`config.mk`:
```
export PLATFORM = ihp-sg13g2
export DESIGN_NAME = cu_sequencer
export DESIGN_NICKNAME = d
export VERILOG_FILES = /design/src/rtl/cu_sequencer.sv
export SDC_FILE = /design/constraint.sdc
export NUM_CORES = 1
export LEC_CHECK = 0
export BUFFER_PORTS_ARGS = -buffer_cell sg13g2_buf_2
export CAP_MARGIN = 20
export CORE_UTILIZATION = 48
export DETAILED_ROUTE_END_ITERATION = 7
export GPL_ROUTABILITY_DRIVEN = 0
export PLACE_DENSITY = 0.83
export SYNTH_ARGS = -nofsm -noshare
export SYNTH_HDL_FRONTEND = slang
export SYNTH_SLANG_ARGS = --single-unit
```
`constraint.sdc`:
```
create_clock -name clk -period 1.1 [get_ports clk]
set_clock_uncertainty 0.2 [all_clocks]
set_input_delay 0 -clock clk [delete_from_list [all_inputs] [get_ports clk]]
set_output_delay 0 -clock clk [all_outputs]
set_load 0.05 [all_outputs]
```
`src/rtl/cu_sequencer.sv`:
```
// Program sequencer and instruction decoder for the 4-bit computational unit.
// Fetches 8-bit instructions, decodes them into CU controls, and executes
// two-word conditional/unconditional jumps using the CU zero flag.
module cu_sequencer #(
    parameter int unsigned PC_WIDTH = 8
) (
    input  logic                clk,
    input  logic                reset_n,
    input  logic [7:0]          pm_data,
    input  logic                r_eq_0,
    output logic [PC_WIDTH-1:0] pm_address,
    output logic                cu_sync_reset,
    output logic [3:0]          ir_nibble,
    output logic [3:0]          source_sel,
    output logic [8:0]          reg_en,
    output logic                i_sel,
    output logic                x_sel,
    output logic                y_sel
);

    localparam int unsigned IR_W  = 8;
    localparam int unsigned SEL_W = 4;
    localparam int unsigned EN_W  = 9;

    localparam logic [1:0] ST_RST   = 2'd0;
    localparam logic [1:0] ST_FETCH = 2'd1;
    localparam logic [1:0] ST_EXEC  = 2'd2;
    localparam logic [1:0] ST_JADDR = 2'd3;

    // Source codes that select something other than a register
    localparam logic [SEL_W-1:0] SRC_PM_DATA = 4'd8;
    localparam logic [SEL_W-1:0] SRC_I_PINS  = 4'd9;

    logic [1:0]          state;
    logic [1:0]          state_nxt;
    logic [PC_WIDTH-1:0] pc;
    logic [PC_WIDTH-1:0] pc_nxt;
    logic [IR_W-1:0]     ir;
    logic [IR_W-1:0]     ir_nxt;

    logic                is_load;
    logic                is_move;
    logic                is_alu;
    logic                is_jump;
    logic                jump_taken;
    logic [2:0]          dst;
    logic [2:0]          src;

    // Instruction class and operand field extraction
    always_comb begin
        is_load    = ~ir[7];
        is_move    = (ir[7:6] == 2'b10);
        is_alu     = (ir[7:5] == 3'b110);
        is_jump    = (ir[7:5] == 3'b111);
        dst        = ir[7] ? ir[5:3] : ir[6:4];
        src        = ir[2:0];
        jump_taken = ir[4] ? ~r_eq_0 : 1'b1;
    end

    // State register
    always_ff @(posedge clk or negedge reset_n) begin
        if (!reset_n) begin
            state <= ST_RST;
        end else begin
            state <= state_nxt;
        end
    end

    // Next-state logic
    always_comb begin
        state_nxt = state;
        case (state)
            ST_RST:   state_nxt = ST_FETCH;
            ST_FETCH: state_nxt = ST_EXEC;
            ST_EXEC:  state_nxt = is_jump ? ST_JADDR : ST_FETCH;
            ST_JADDR: state_nxt = ST_FETCH;
            default:  state_nxt = ST_RST;
        endcase
    end

    // Program counter and instruction register
    always_ff @(posedge clk or negedge reset_n) begin
        if (!reset_n) begin
            pc <= '0;
            ir <= '0;
        end else begin
            pc <= pc_nxt;
            ir <= ir_nxt;
        end
    end

    // PC / IR update: fetch increments, jump-address word either loads or is skipped
    always_comb begin
        pc_nxt = pc;
        ir_nxt = ir;
        case (state)
            ST_FETCH: begin
                ir_nxt = pm_data;
                pc_nxt = pc + PC_WIDTH'(1);
            end
            ST_JADDR: begin
                pc_nxt = jump_taken ? pm_data[PC_WIDTH-1:0] : pc + PC_WIDTH'(1);
            end
            default: begin
                pc_nxt = pc;
            end
        endcase
    end

    // CU control decode, active only during EXEC
    always_comb begin
        reg_en     = EN_W'(0);
        source_sel = SEL_W'(0);
        i_sel      = 1'b0;
        x_sel      = 1'b0;
        y_sel      = 1'b0;
        if (state == ST_EXEC) begin
            if (is_load || is_move) begin
                case (dst)
                    3'd0:    reg_en[0] = 1'b1;
                    3'd1:    reg_en[1] = 1'b1;
                    3'd2:    reg_en[2] = 1'b1;
                    3'd3:    reg_en[3] = 1'b1;
                    3'd4:    reg_en[8] = 1'b1;
                    3'd5:    reg_en[5] = 1'b1;
                    3'd6:    reg_en[6] = 1'b1;
                    default: reg_en[7] = 1'b1;
                endcase
                if (is_load) begin
                    source_sel = SRC_PM_DATA;
                end else if (src == dst) begin
                    source_sel = SRC_I_PINS;
                end else begin
                    source_sel = {1'b0, src};
                end
                // Data-memory access post-increments i, unless i itself is the target
                if (((dst == 3'd7) || (is_move && (src == 3'd7))) && (dst != 3'd6)) begin
                    reg_en[6] = 1'b1;
                    i_sel     = 1'b1;
                end
            end else if (is_alu) begin
                reg_en[4] = 1'b1;
                x_sel     = ir[4];
                y_sel     = ir[3];
            end
        end
    end

    // Direct status outputs
    always_comb begin
        pm_address    = pc;
        ir_nibble     = ir[3:0];
        cu_sync_reset = (state == ST_RST);
    end

endmodule
```
---- After elaboration in Yosys (flattened, before gate mapping) ----
Index checks and enable logic that the tools add are counted.
word-level totals
  register bits ........................... 18
  latch bits .............................. 0
  memory bits (writable) .................. 0
  bits in read-only memories .............. 0
  bits of input ports ..................... 11
  output and inout bits ................... 29
  memories ................................ 0
operators by class
  $add $sub $neg .......................... 1
  multiply operators ...................... 0
  divide/modulo/power cells ............... 0
  $lt $le $gt $ge ......................... 0
  equal/unequal tests ..................... 16
  shift operators ......................... 0
  mux-type cells .......................... 33
  bitwise gates (word level) .............. 2
  reduce and logical (&&, ||, !) cells .... 9
operators with widths
  operator                                             count
  2-to-1 mux 4 bit                                     6
  equality test 3 bit, second input constant           7
  2-to-1 mux 1 bit                                     21
  one-hot mux 8 bit (2 select lines)                   1
  2-to-1 mux 9 bit                                     1
  adder 8 x 1 -> 8 bit, second input constant          1
  2-to-1 mux 8 bit                                     1
  OR reduction 7 bit                                   1
  equality test 2 bit, second input constant           3
  equality test 3 x 2 -> 1 bit, second input constant  2
  one-hot mux 2 bit (3 select lines)                   1
  equality test 3 x 1 -> 1 bit, second input constant  1
  equality test 3 bit                                  1
  logical NOT 3 bit                                    1
  2-to-1 mux 3 bit                                     1
  != test 3 bit, second input constant                 1
  equality test 2 x 1 -> 1 bit, second input constant  1
  logical AND 1 bit                                    2
  logical NOT 2 bit                                    1
  logical OR 1 bit                                     2
  2-to-1 mux 2 bit                                     1
  inverter 1 bit                                       2
  nonzero test 2 bit                                   1
  OR reduction 2 bit                                   1

---- Longest topological paths before layout ----
Gate-level depths: netlist (run 1).
  depth after elaboration ................. 7
  gate-level depth with buffers ........... 6
  gate-level depth less buffers ........... 4

---- Worst setup path after synthesis (run 1) ----
No wires, ideal clock.
  kind .................................... reg-to-output
  start point ............................. reg ir[6]
  end point ............................... out i_sel
  data arrival time ....................... 1.489 ns
  data required time ...................... 0.900 ns
  path slack .............................. -0.589 ns
  cell stages (with the launch flop) ...... 6
  buffers on the path ..................... 1
  path through ............................ dfrbpq_1 > buf_8 > nor2b_1 > a21oi_1 > nor4_1 > a21o_1
between the ends
  cells in the longest elaborated chain, start to end .. 7
  elaborated cells on any way between the ends .. 11
  those cells by class .................... 3 x eq/ne; 4 x mux; 4 x reduce/logical
ends and longest elaborated chain
  what                                                      RTL line  source
  start, declared                                           38        logic [IR_W-1:0] ir;
  start signal, assigned                                    88        ir <= ir_nxt;
  2-to-1 mux 3 bit or equality test 2 bit (tied branches)   55, 52
  equality test 3 bit or logical AND 1 bit (tied branches)  137       if (((dst == 3'd7) || (is_move && (src == 3'd7))) && (dst != 3'd6)) begin
  logical OR 1 bit                                          137
  logical AND 1 bit                                         137
  2-to-1 mux 1 bit                                          137
  2-to-1 mux 1 bit *                                        118       if (is_load || is_move) begin
  2-to-1 mux 1 bit *                                        117       if (state == ST_EXEC) begin
  end, declared                                             16        output logic i_sel,
Every way passes the cells marked *; elsewhere a longest branch is shown, timed or not.

---- Worst setup path after layout (run 1) ----
  start point ............................. reg ir[7]
  end point ............................... out source_sel[2]
between the ends
  cells in the longest elaborated chain, start to end .. 6
  elaborated cells on any way between the ends .. 9
  those cells by class .................... 2 x eq/ne; 5 x mux; 1 x bitwise; 1 x reduce/logical
ends and longest elaborated chain
  what                 RTL line  source
  2-to-1 mux 3 bit     55        dst = ir[7] ? ir[5:3] : ir[6:4];
  equality test 3 bit  131       end else if (src == dst) begin
  2-to-1 mux 4 bit     131
  2-to-1 mux 4 bit     129       if (is_load) begin
  2-to-1 mux 4 bit *   118
  2-to-1 mux 4 bit *   117
  end, declared        14        output logic [3:0] source_sel,
Marks and branches as above.

==> results_dict.tcl, run 1 <==
set metrics [dict create \
    status "finished, violations left" \
    violations "setup timing" \
    holdPathEnd "pm_address[3]" \
    synthXorXnorAreaFrac_pct 3.12 \
    fin_nets 263 \
    avgSynthCellArea_um2 14.7 \
    wl_um 5910 \
    clkTransAtPathRegs_ps 60 \
    required_ps 900 \
    crit_chain "mux2_1 > xnor2_1 > nand3_1 > buf_1 > and4_1 > buf_8" \
    drt-pass1-iter-count 4 \
    cts_made_buffers 5 \
    die_h_um 105 \
    hold_depth 2 \
    setup_viol 18 \
    clk_path_buf_depth 2 \
    cts_tree "built" \
    drtAntennaViolNets 0 \
    synth_area_leader_cell "dfrbpq_1" \
    vdd_drop_max_mv 13.8 \
    r2r_start "pm_address[0]" \
    num-fill-cells 212 \
    viasPerCell 5.99 \
    muxShareOfSynthArea_pct 8.74 \
    grt_setup_unrepaired "true" \
    synth_area_um2 2320 \
    die-area_um2 10900 \
    path_max_fanout 7 \
    reg2reg_slack_ps -20 \
    drv_fanout 0 \
    initial_core_util_pct 49.4 \
    slew_headroom_pct 91.4 \
    synth_nets 169 \
    die_w_um 105 \
    cp.arrival_ps 1160 \
    synth.most_common_cell "dfrbpq_1" \
    ys_types 29 \
    synth_comb_area_leader "simple AND/OR/NAND/NOR gates" \
    multiInputGateArea_um2 1300 \
    maxCapViolCount 0 \
    start_kind "flip-flop" \
    synth_top_area_share_pct 37.9 \
    min_period_ps 1360 \
    antenna_found_initial 0 \
    yosysWarnings 1 \
    max_freq_mhz 737 \
    synth_cells 158 \
    grt_pass1_vias 1500 \
    drc 0 \
    vias 1515 \
    regArea_um2 902 \
    netlist_top_cells_count "dfrbpq_1 (18), inv_1 (15), o21ai_1 (13)" \
    grt_pass1_wl_um 9220 \
    cp-startpoint "ir[7]" \
    tap_cells 0 \
    r2r_cells 5 \
    powerDensity_nw_per_um2 1130 \
    globalRouteTotalUtil_pct 7.60 \
    slew_viol_final 0 \
    leakage_nw 105 \
    pre_cts_slack_ps -67.3 \
    worst_slack_ps -256 \
    overflow 0 \
    first_iter_violations 58 \
    synth_compound_area_share_pct 11.5 \
    synth_flop_cell "dfrbpq_1" \
    ys_ff_latch 18 \
    crit_path_top_delay_cell "dfrbpq_2" \
    synth-simple-area-share_pct 27.2 \
    grt_max_degree 9 \
    fp-row-count 18 \
    cts.htree.levels 2 \
    cts_num_sinks 18 \
    wl_per_cell_um 23.3 \
    synth_area_leaders "dfrbpq_1 (38%), mux2_1 (7.0%), o21ai_1 (5.1%), inv_1 (3.5%), nor2_1 (3.4%)" \
    hold_class "flip-flop to flip-flop" \
    r2r_end "pm_address[5]" \
    antenna_cells 0 \
    setup_tns_ps -3150 \
    end_kind "output port" \
    area_growth_pct 52.9 \
    drive_above_1_share_pct 42.3 \
    clockRootBuffer "buf_2" \
    finalHoldViolCount 0 \
    tightestPinTransition_ps 215 \
    detailed_place_hpwl_um 4390 \
    io_pins 40 \
    min_from "pm_address[3]" \
    cpPeakStageDelay_ps 230 \
    core-area_um2 4700 \
    crit_type "flip-flop to output port" \
    clk_latency_ps 190 \
    seq_area_frac_synth_pct 37.9 \
    port-buffer-count 39 \
    fin_crit_sh_pct 123 \
]
-- power breakdown --
group / internal (mW) / switching (mW)
combinational: 0.976 / 1.25
sequential: 1.32 / 0.213
clock: 0.106 / 0.153
-- registers in the layout, indices dropped and copies added (netlist names) --
register and cells:
ir 8, pm_address 8, state 2
-- final cells by class --
class | instances | area share [%]
multi-input cells | 110 | 36.4
inverters | 15 | 2.40
repair buffers | 102 | 34.0
flip-flops and latches | 18 | 25.4
clock inverters | 2 | 0.306
clock buffers | 6 | 1.48
-- cell usage in the layout (no fill, tap or decap), drive strengths merged --
cell type,Yosys,routed
a21o,1,1
a21oi,5,5
a221oi,1,1
a22oi,7,7
and2,6,6
and3,1,1
and4,4,4
buf,15,98
dfrbpq,18,18
dlygate4sd3,0,10
inv,15,17
mux2,11,11
nand2,10,10
nand2b,6,6
nand3,8,8
nand3b,4,4
nand4,6,6
nor2,11,11
nor2b,3,3
nor3,4,4
nor4,2,2
o21ai,13,13
or2,2,2
xnor2,5,5
-- per-layer routing --
layer / global-route usage, % / wire (um) / share of wire, %
Metal5: 0 / 1 / 0.017
Metal4: 0.903 / 400 / 6.8
Metal3: 10.2 / 2290 / 39
Metal2: 20.8 / 3220 / 54
-- worst max-delay path by stage --
stage	end	slack [ps]	depth (start not counted)
floorplan	i_sel	-200	5
global placement	reg_en[6]	-10	5
detailed placement	source_sel[1]	-70	7
CTS	source_sel[2]	-210	5
global route	source_sel[2]	-330	6
finish	source_sel[2]	-260	6
-- what timing repair did --
item | CTS | global route
resized for setup | 53 | 16
hold buffers | 10 | 0
endpoints found under the setup margin | 21 | 24
endpoints found under the hold margin | 20 | 0
setup buffers | 13 | 7
gates cloned | 0 | 0
pin swaps | 12 | 12
-- critical path, delay by kind of cell, from the launching register on --
kind                   cells  cell delay [ps]
XOR/XNOR                   1              120
buffers and inverters      2              190
flip-flops                 1              230
multiplexers               1              180
AND/OR/NAND/NOR            2              250
-- through the flow --
stage          util [%]  hold slack (ps)  power [mW]  area, um^2  instances
3_5_place_dp       60.0            -5.20        3.34        2820        215
4_1_cts            72.4              127        3.78        3410        246
2_1_floorplan         -             -103        2.90        2400        158
5_1_grt            75.6              140        4.25        3550        253
6_report           75.6              126        4.02        3550        253
3_3_place_gp       60.0            -6.01        3.24        2820        215
-- cell families after synthesis --
kind of cell / count (synthesis)
flops: 18
compound gates: 27
simple gates: 67
xor+xnor: 5
mux: 11
buf+inv: 30
Note: power is estimated with default switching activity, not from simulation.
==> run 2: changes to the inputs <==
Settings changed: ABC_AREA set to 1, CORE_UTILIZATION 48 to 46, PLACE_DENSITY 0.83 to 0.82.
==> run 2 against run 1 <==
- the flow still finishes with violations (setup timing)
- critical path type unchanged
- first-iteration DRC count grew to 3.8 times the previous value
- synthesized cell count is 3.2% lower
- die area is 7.5% lower
- power is 4.3% lower
- routed wire length is 14% higher
- combinational power is 6% lower
- design area is 5.6% lower
- sequential share of layout area is 1.4 points higher
- register-to-register slack worse by 70 ps
- global-route usage is 1.7 points higher
==> results_dict.tcl, run 2 <==
set metrics [dict create \
    crit_type "flip-flop to output port" \
    wl_metal3_um 2320 \
    clk_latency_ps 190 \
    ys_ff_latch 18 \
    grt_pass1_wl_um 9590 \
    drc 0 \
    drt-pass1-iter-count 4 \
    end_kind "output port" \
    maxCapViolCount 0 \
    wl_metal2_um 3360 \
    area_growth_pct 69.5 \
    cts.htree.levels 2 \
    drtAntennaViolNets 0 \
    regArea_um2 898 \
    grt_max_degree 9 \
    cp.arrival_ps 1190 \
    fin_nets 260 \
    clkTransAtPathRegs_ps 60 \
    wl_per_cell_um 27.0 \
    multiInputGateArea_um2 1040 \
    cpPeakStageDelay_ps 220 \
    num-fill-cells 136 \
    yosysWarnings 1 \
    cts_made_buffers 5 \
    reg2reg_slack_ps -90 \
    synth_top_area_share_pct 44.5 \
    cts_tree "built" \
    powerDensity_nw_per_um2 1150 \
    detailed_place_hpwl_um 4350 \
    grt_pass1_vias 1421 \
    wl_um 6750 \
    synth_area_leaders "dfrbpq_1 (45%), nand2_1 (10%), inv_1 (8.5%), a21oi_1 (6.0%), nor2_1 (5.5%)" \
    globalRouteTotalUtil_pct 9.32 \
    tap_cells 0 \
    path_max_fanout 3 \
    finalHoldViolCount 0 \
    die_w_um 101 \
    io_pins 40 \
    min_period_ps 1390 \
    worst_slack_ps -289 \
    leakage_nw 75.0 \
    vdd_drop_max_mv 17.9 \
    final_cell_mix "buf_2 (41), buf_1 (32), inv_1 (20)" \
    seq_area_frac_synth_pct 44.5 \
    clockRootBuffer "buf_2" \
    setup_viol 22 \
    slew_viol_final 0 \
    route.metal4.wl_um 1070 \
    violations "setup timing" \
    post-route-util_pct 85.0 \
    drv_fanout 0 \
    synth.most_common_cell "inv_1" \
    tightestPinTransition_ps 239 \
    max_freq_mhz 720 \
    clk_path_buf_depth 2 \
    status "finished, violations left" \
    drive_above_1_share_pct 47.6 \
    synth_cells 153 \
    first_iter_violations 220 \
    avgSynthCellArea_um2 12.9 \
    netlist_top_cells_count "inv_1 (31), nand2_1 (28), dfrbpq_1 (18)" \
    crit_path_top_delay_cell "dfrbpq_1" \
    viasPerCell 6.02 \
    setup_tns_ps -3940 \
    vias 1506 \
    grt_setup_unrepaired "true" \
    core-area_um2 3950 \
    antenna_found_initial 0 \
    hold_class "input port to flip-flop" \
    fin_crit_sh_pct 126 \
    ys_types 19 \
    synth_area_um2 1980 \
    start_kind "flip-flop" \
    required_ps 900 \
    antenna_cells 0 \
    initial_core_util_pct 50.1 \
    synth_nets 164 \
    die_h_um 101 \
    slew_headroom_pct 90.5 \
    crit_chain "inv_2 > o21ai_1 > buf_2 > inv_4 > nor2_2 > nand2_2 > a22oi_1 > buf_8" \
    overflow 0 \
    port-buffer-count 39 \
    synth_area_leader_cell "dfrbpq_1" \
    cts_num_sinks 18 \
    layout_commonest_cell "buf_2" \
    synth_flop_cell "dfrbpq_1" \
    die-area_um2 10100 \
    fp-row-count 16 \
]
run 2: worst max-delay path, delay by kind of cell, from the launching register on:
family	cells	cell delay, ps
AOI/OAI and AO/OA	2	270
buffers and inverters	4	360
and+or+nand+nor	2	160
DFF	1	220
run 2: per-layer routing:
layer	vias up	part of all wire (%)	global-route usage, %
Metal1	696	-	-
Metal2	671	50	27.5
Metal3	139	34	10.7
Metal4	0	16	1.43
Metal5	-	0	0
run 2: path summary, 6_finish.rpt:
kind,from,end,cells after the start
setup / recovery,ir[6],i_sel,8
hold / removal,r_eq_0,pm_address[1],7
setup reg to reg,pm_address[2],pm_address[7],7
hold reg to reg,pm_address[2],pm_address[2],2
max in group asynchronous,reset_n,pm_address[1],3
min in group asynchronous,reset_n,ir[0],2
run 2: layout make-up:
type | instances | area share, %
Clock buffer | 6 | 1.57
Sequential cell | 18 | 26.8
Clock inverter | 2 | 0.324
Timing Repair Buffer | 96 | 34.1
Inverter | 31 | 6.17
Multi-Input combinational cell | 97 | 31.1
run 2: through the flow:
stage | hold WS (ps) | power, mW | setup WS [ps] | area (um^2) | instances
after global routing | 68.8 | 4.04 | -401 | 3350 | 250
after floorplan | -103 | 2.54 | -234 | 2120 | 153
after detailed placement | -7.89 | 3.07 | -150 | 2630 | 217
final | 62.2 | 3.84 | -289 | 3350 | 250
after global placement | -8.39 | 2.97 | -26.6 | 2630 | 217
after CTS | 60.8 | 3.59 | -230 | 3250 | 248
run 2: repair_timing:
action,CTS,global route
setup endpoints to repair,24,25
hold buffers,9,0
pin swaps,14,17
resized for setup,60,22
hold endpoints to repair,20,0
setup buffers,14,4
run 2: kinds of logic (layout without fill, tap and decap cells):
logic type      after synthesis  after routing  synth area share, %
mux                           2              2                 1.83
flops                        18             18                 44.5
xor+xnor                      3              3                 2.20
compound gates               26             26                 12.7
simple gates                 66             66                 26.7
buf+inv                      38            135                 12.0
run 2: power breakdown:
group | internal [mW] | switching (mW) | total (mW)
clock | 0.106 | 0.148 | 0.254
combinational | 0.777 | 1.32 | 2.09
sequential | 1.31 | 0.189 | 1.50
==> run 3: changes to the inputs <==
Settings changed: CORE_UTILIZATION 46 to 30, PLACE_DENSITY 0.82 to 0.59.
==> run 3 against run 2 <==
- the flow still finishes with violations (setup timing)
- core utilization fell by 33 points
- first-iteration DRC count fell by 65%
- routed wire length is 25% lower
- power shrank 4.8%
- largest cell class unchanged
- largest power group unchanged
- highest routed layer unchanged
==> results_dict.tcl, run 3 (same netlist as run 2, synthesis figures left out) <==
set metrics [dict create \
    status "finished, violations left" \
    violations "setup timing" \
    final_cell_mix "buf_1 (39), buf_2 (36), inv_1 (22)" \
    clockRootBuffer "buf_4" \
    design_area_um2 3350 \
    drv_fanout 0 \
    num-fill-cells 380 \
    clk_path_buf_depth 2 \
    tap_cells 0 \
    cts_made_buffers 5 \
    hold_class "input port to flip-flop" \
    layout_commonest_cell "buf_1" \
    clk_latency_ps 190 \
    finalHoldViolCount 0 \
    area_growth_pct 69.0 \
    crit_path_top_delay_cell "dfrbpq_2" \
    io_pins 40 \
    fin_nets 266 \
    crit_chain "buf_2 > nand3_1 > nor3_1 > nand2_1 > a22oi_1 > buf_8" \
    cp.arrival_ps 1100 \
    grt_max_degree 9 \
    hold_ws_ps 0.812 \
    cts_num_sinks 18 \
    path_max_fanout 8 \
    wl_per_cell_um 19.8 \
    slew_viol_final 0 \
    fp-row-count 21 \
    max_freq_mhz 771 \
    tightestPinTransition_ps 196 \
    first_iter_violations 77 \
    grt_setup_unrepaired "true" \
    die_w_um 116 \
    powerDensity_nw_per_um2 1090 \
    vias 1279 \
    grt_pass1_wl_um 8110 \
    die-area_um2 13500 \
    fin_crit_sh_pct 118 \
    port-buffer-count 39 \
    end_kind "output port" \
    regArea_um2 896 \
    cts_tree "built" \
    antenna_cells 0 \
    crit_type "flip-flop to output port" \
    required_ps 900 \
    slew_headroom_pct 92.2 \
    detailed_place_hpwl_um 3750 \
    setup_viol 16 \
    initial_core_util_pct 30.9 \
    leakage_nw 217 \
    overflow 0 \
    globalRouteTotalUtil_pct 5.32 \
    crit_family "simple AND/OR/NAND/NOR gates" \
    vdd_drop_max_mv 11.3 \
    multiInputGateArea_um2 1010 \
    viasPerCell 5.00 \
    post-route-util_pct 52.3 \
    path_buf_inv 2 \
    placed_cell_area_um2 2650 \
    die_h_um 116 \
    wl_um 5060 \
    worst_slack_ps -197 \
    drc 0 \
    clkTransAtPathRegs_ps 40 \
    cts.htree.levels 2 \
    maxCapViolCount 0 \
    min_period_ps 1300 \
    grt_pass1_vias 1360 \
    antenna_found_initial 0 \
    drtAntennaViolNets 0 \
    start_kind "flip-flop" \
    drive_above_1_share_pct 42.2 \
    cpPeakStageDelay_ps 220 \
    drt-pass1-iter-count 4 \
    core-area_um2 6400 \
]
==> run 3: layer usage <==
layer   track usage [%]  wire length (um)
Metal5                0                 0
Metal4                0                91
Metal3             8.19              2230
Metal2             13.8              2740
==> run 3: final cells by class <==
| type | instances | area share, % |
|---|---|---|
| Multi-Input combinational cell | 97 | 30.2 |
| Sequential cell | 18 | 26.8 |
| Clock inverter | 2 | 0.325 |
| Inverter | 31 | 5.86 |
| Timing Repair Buffer | 102 | 34.4 |
| Clock buffer | 6 | 2.39 |
==> run 3: report_power, final <==
part           total [mW]  switching (mW)  internal (mW)
logic                1.86            1.13          0.725
registers            1.46           0.151           1.31
clock network       0.340           0.158          0.183
==> run 3: stage by stage <==
step                      setup TNS, ps  instances  setup slack (ps)  power, mW
after global routing              -4310        256              -311       3.94
after CTS                         -2410        244              -204       3.52
after floorplan                   -1840        153              -234       2.54
after detailed placement           -240        219             -54.8       3.04
final                             -2520        256              -197       3.66
after global placement            -74.6        219             -37.6       3.03
==> run 3: worst paths after layout <==
path                                 end  slack, ps     startpoint  cells after the start
setup / recovery                   i_sel       -200          ir[7]                      6
hold / removal             pm_address[4]        0.8         r_eq_0                      6
setup reg to reg           pm_address[5]         10  pm_address[2]                      6
hold reg to reg            pm_address[7]        140  pm_address[7]                      2
max in group asynchronous          ir[3]        250        reset_n                      3
min in group asynchronous  pm_address[2]        180        reset_n                      2
==> run 3: timing repair <==
item,4_1_cts,5_1_grt
pin swaps,15,17
hold buffers,9,0
hold endpoints to repair,23,0
setup buffers,8,12
endpoints found under the setup margin,16,28
resized for setup,44,18
==> run 3: worst min-delay path, cell delays in order <==
cell and delay (ps):
buf_2 60, nand2_2 50, nand2_2 50, nor2_2 60
inv_1 70, o21ai_1 60
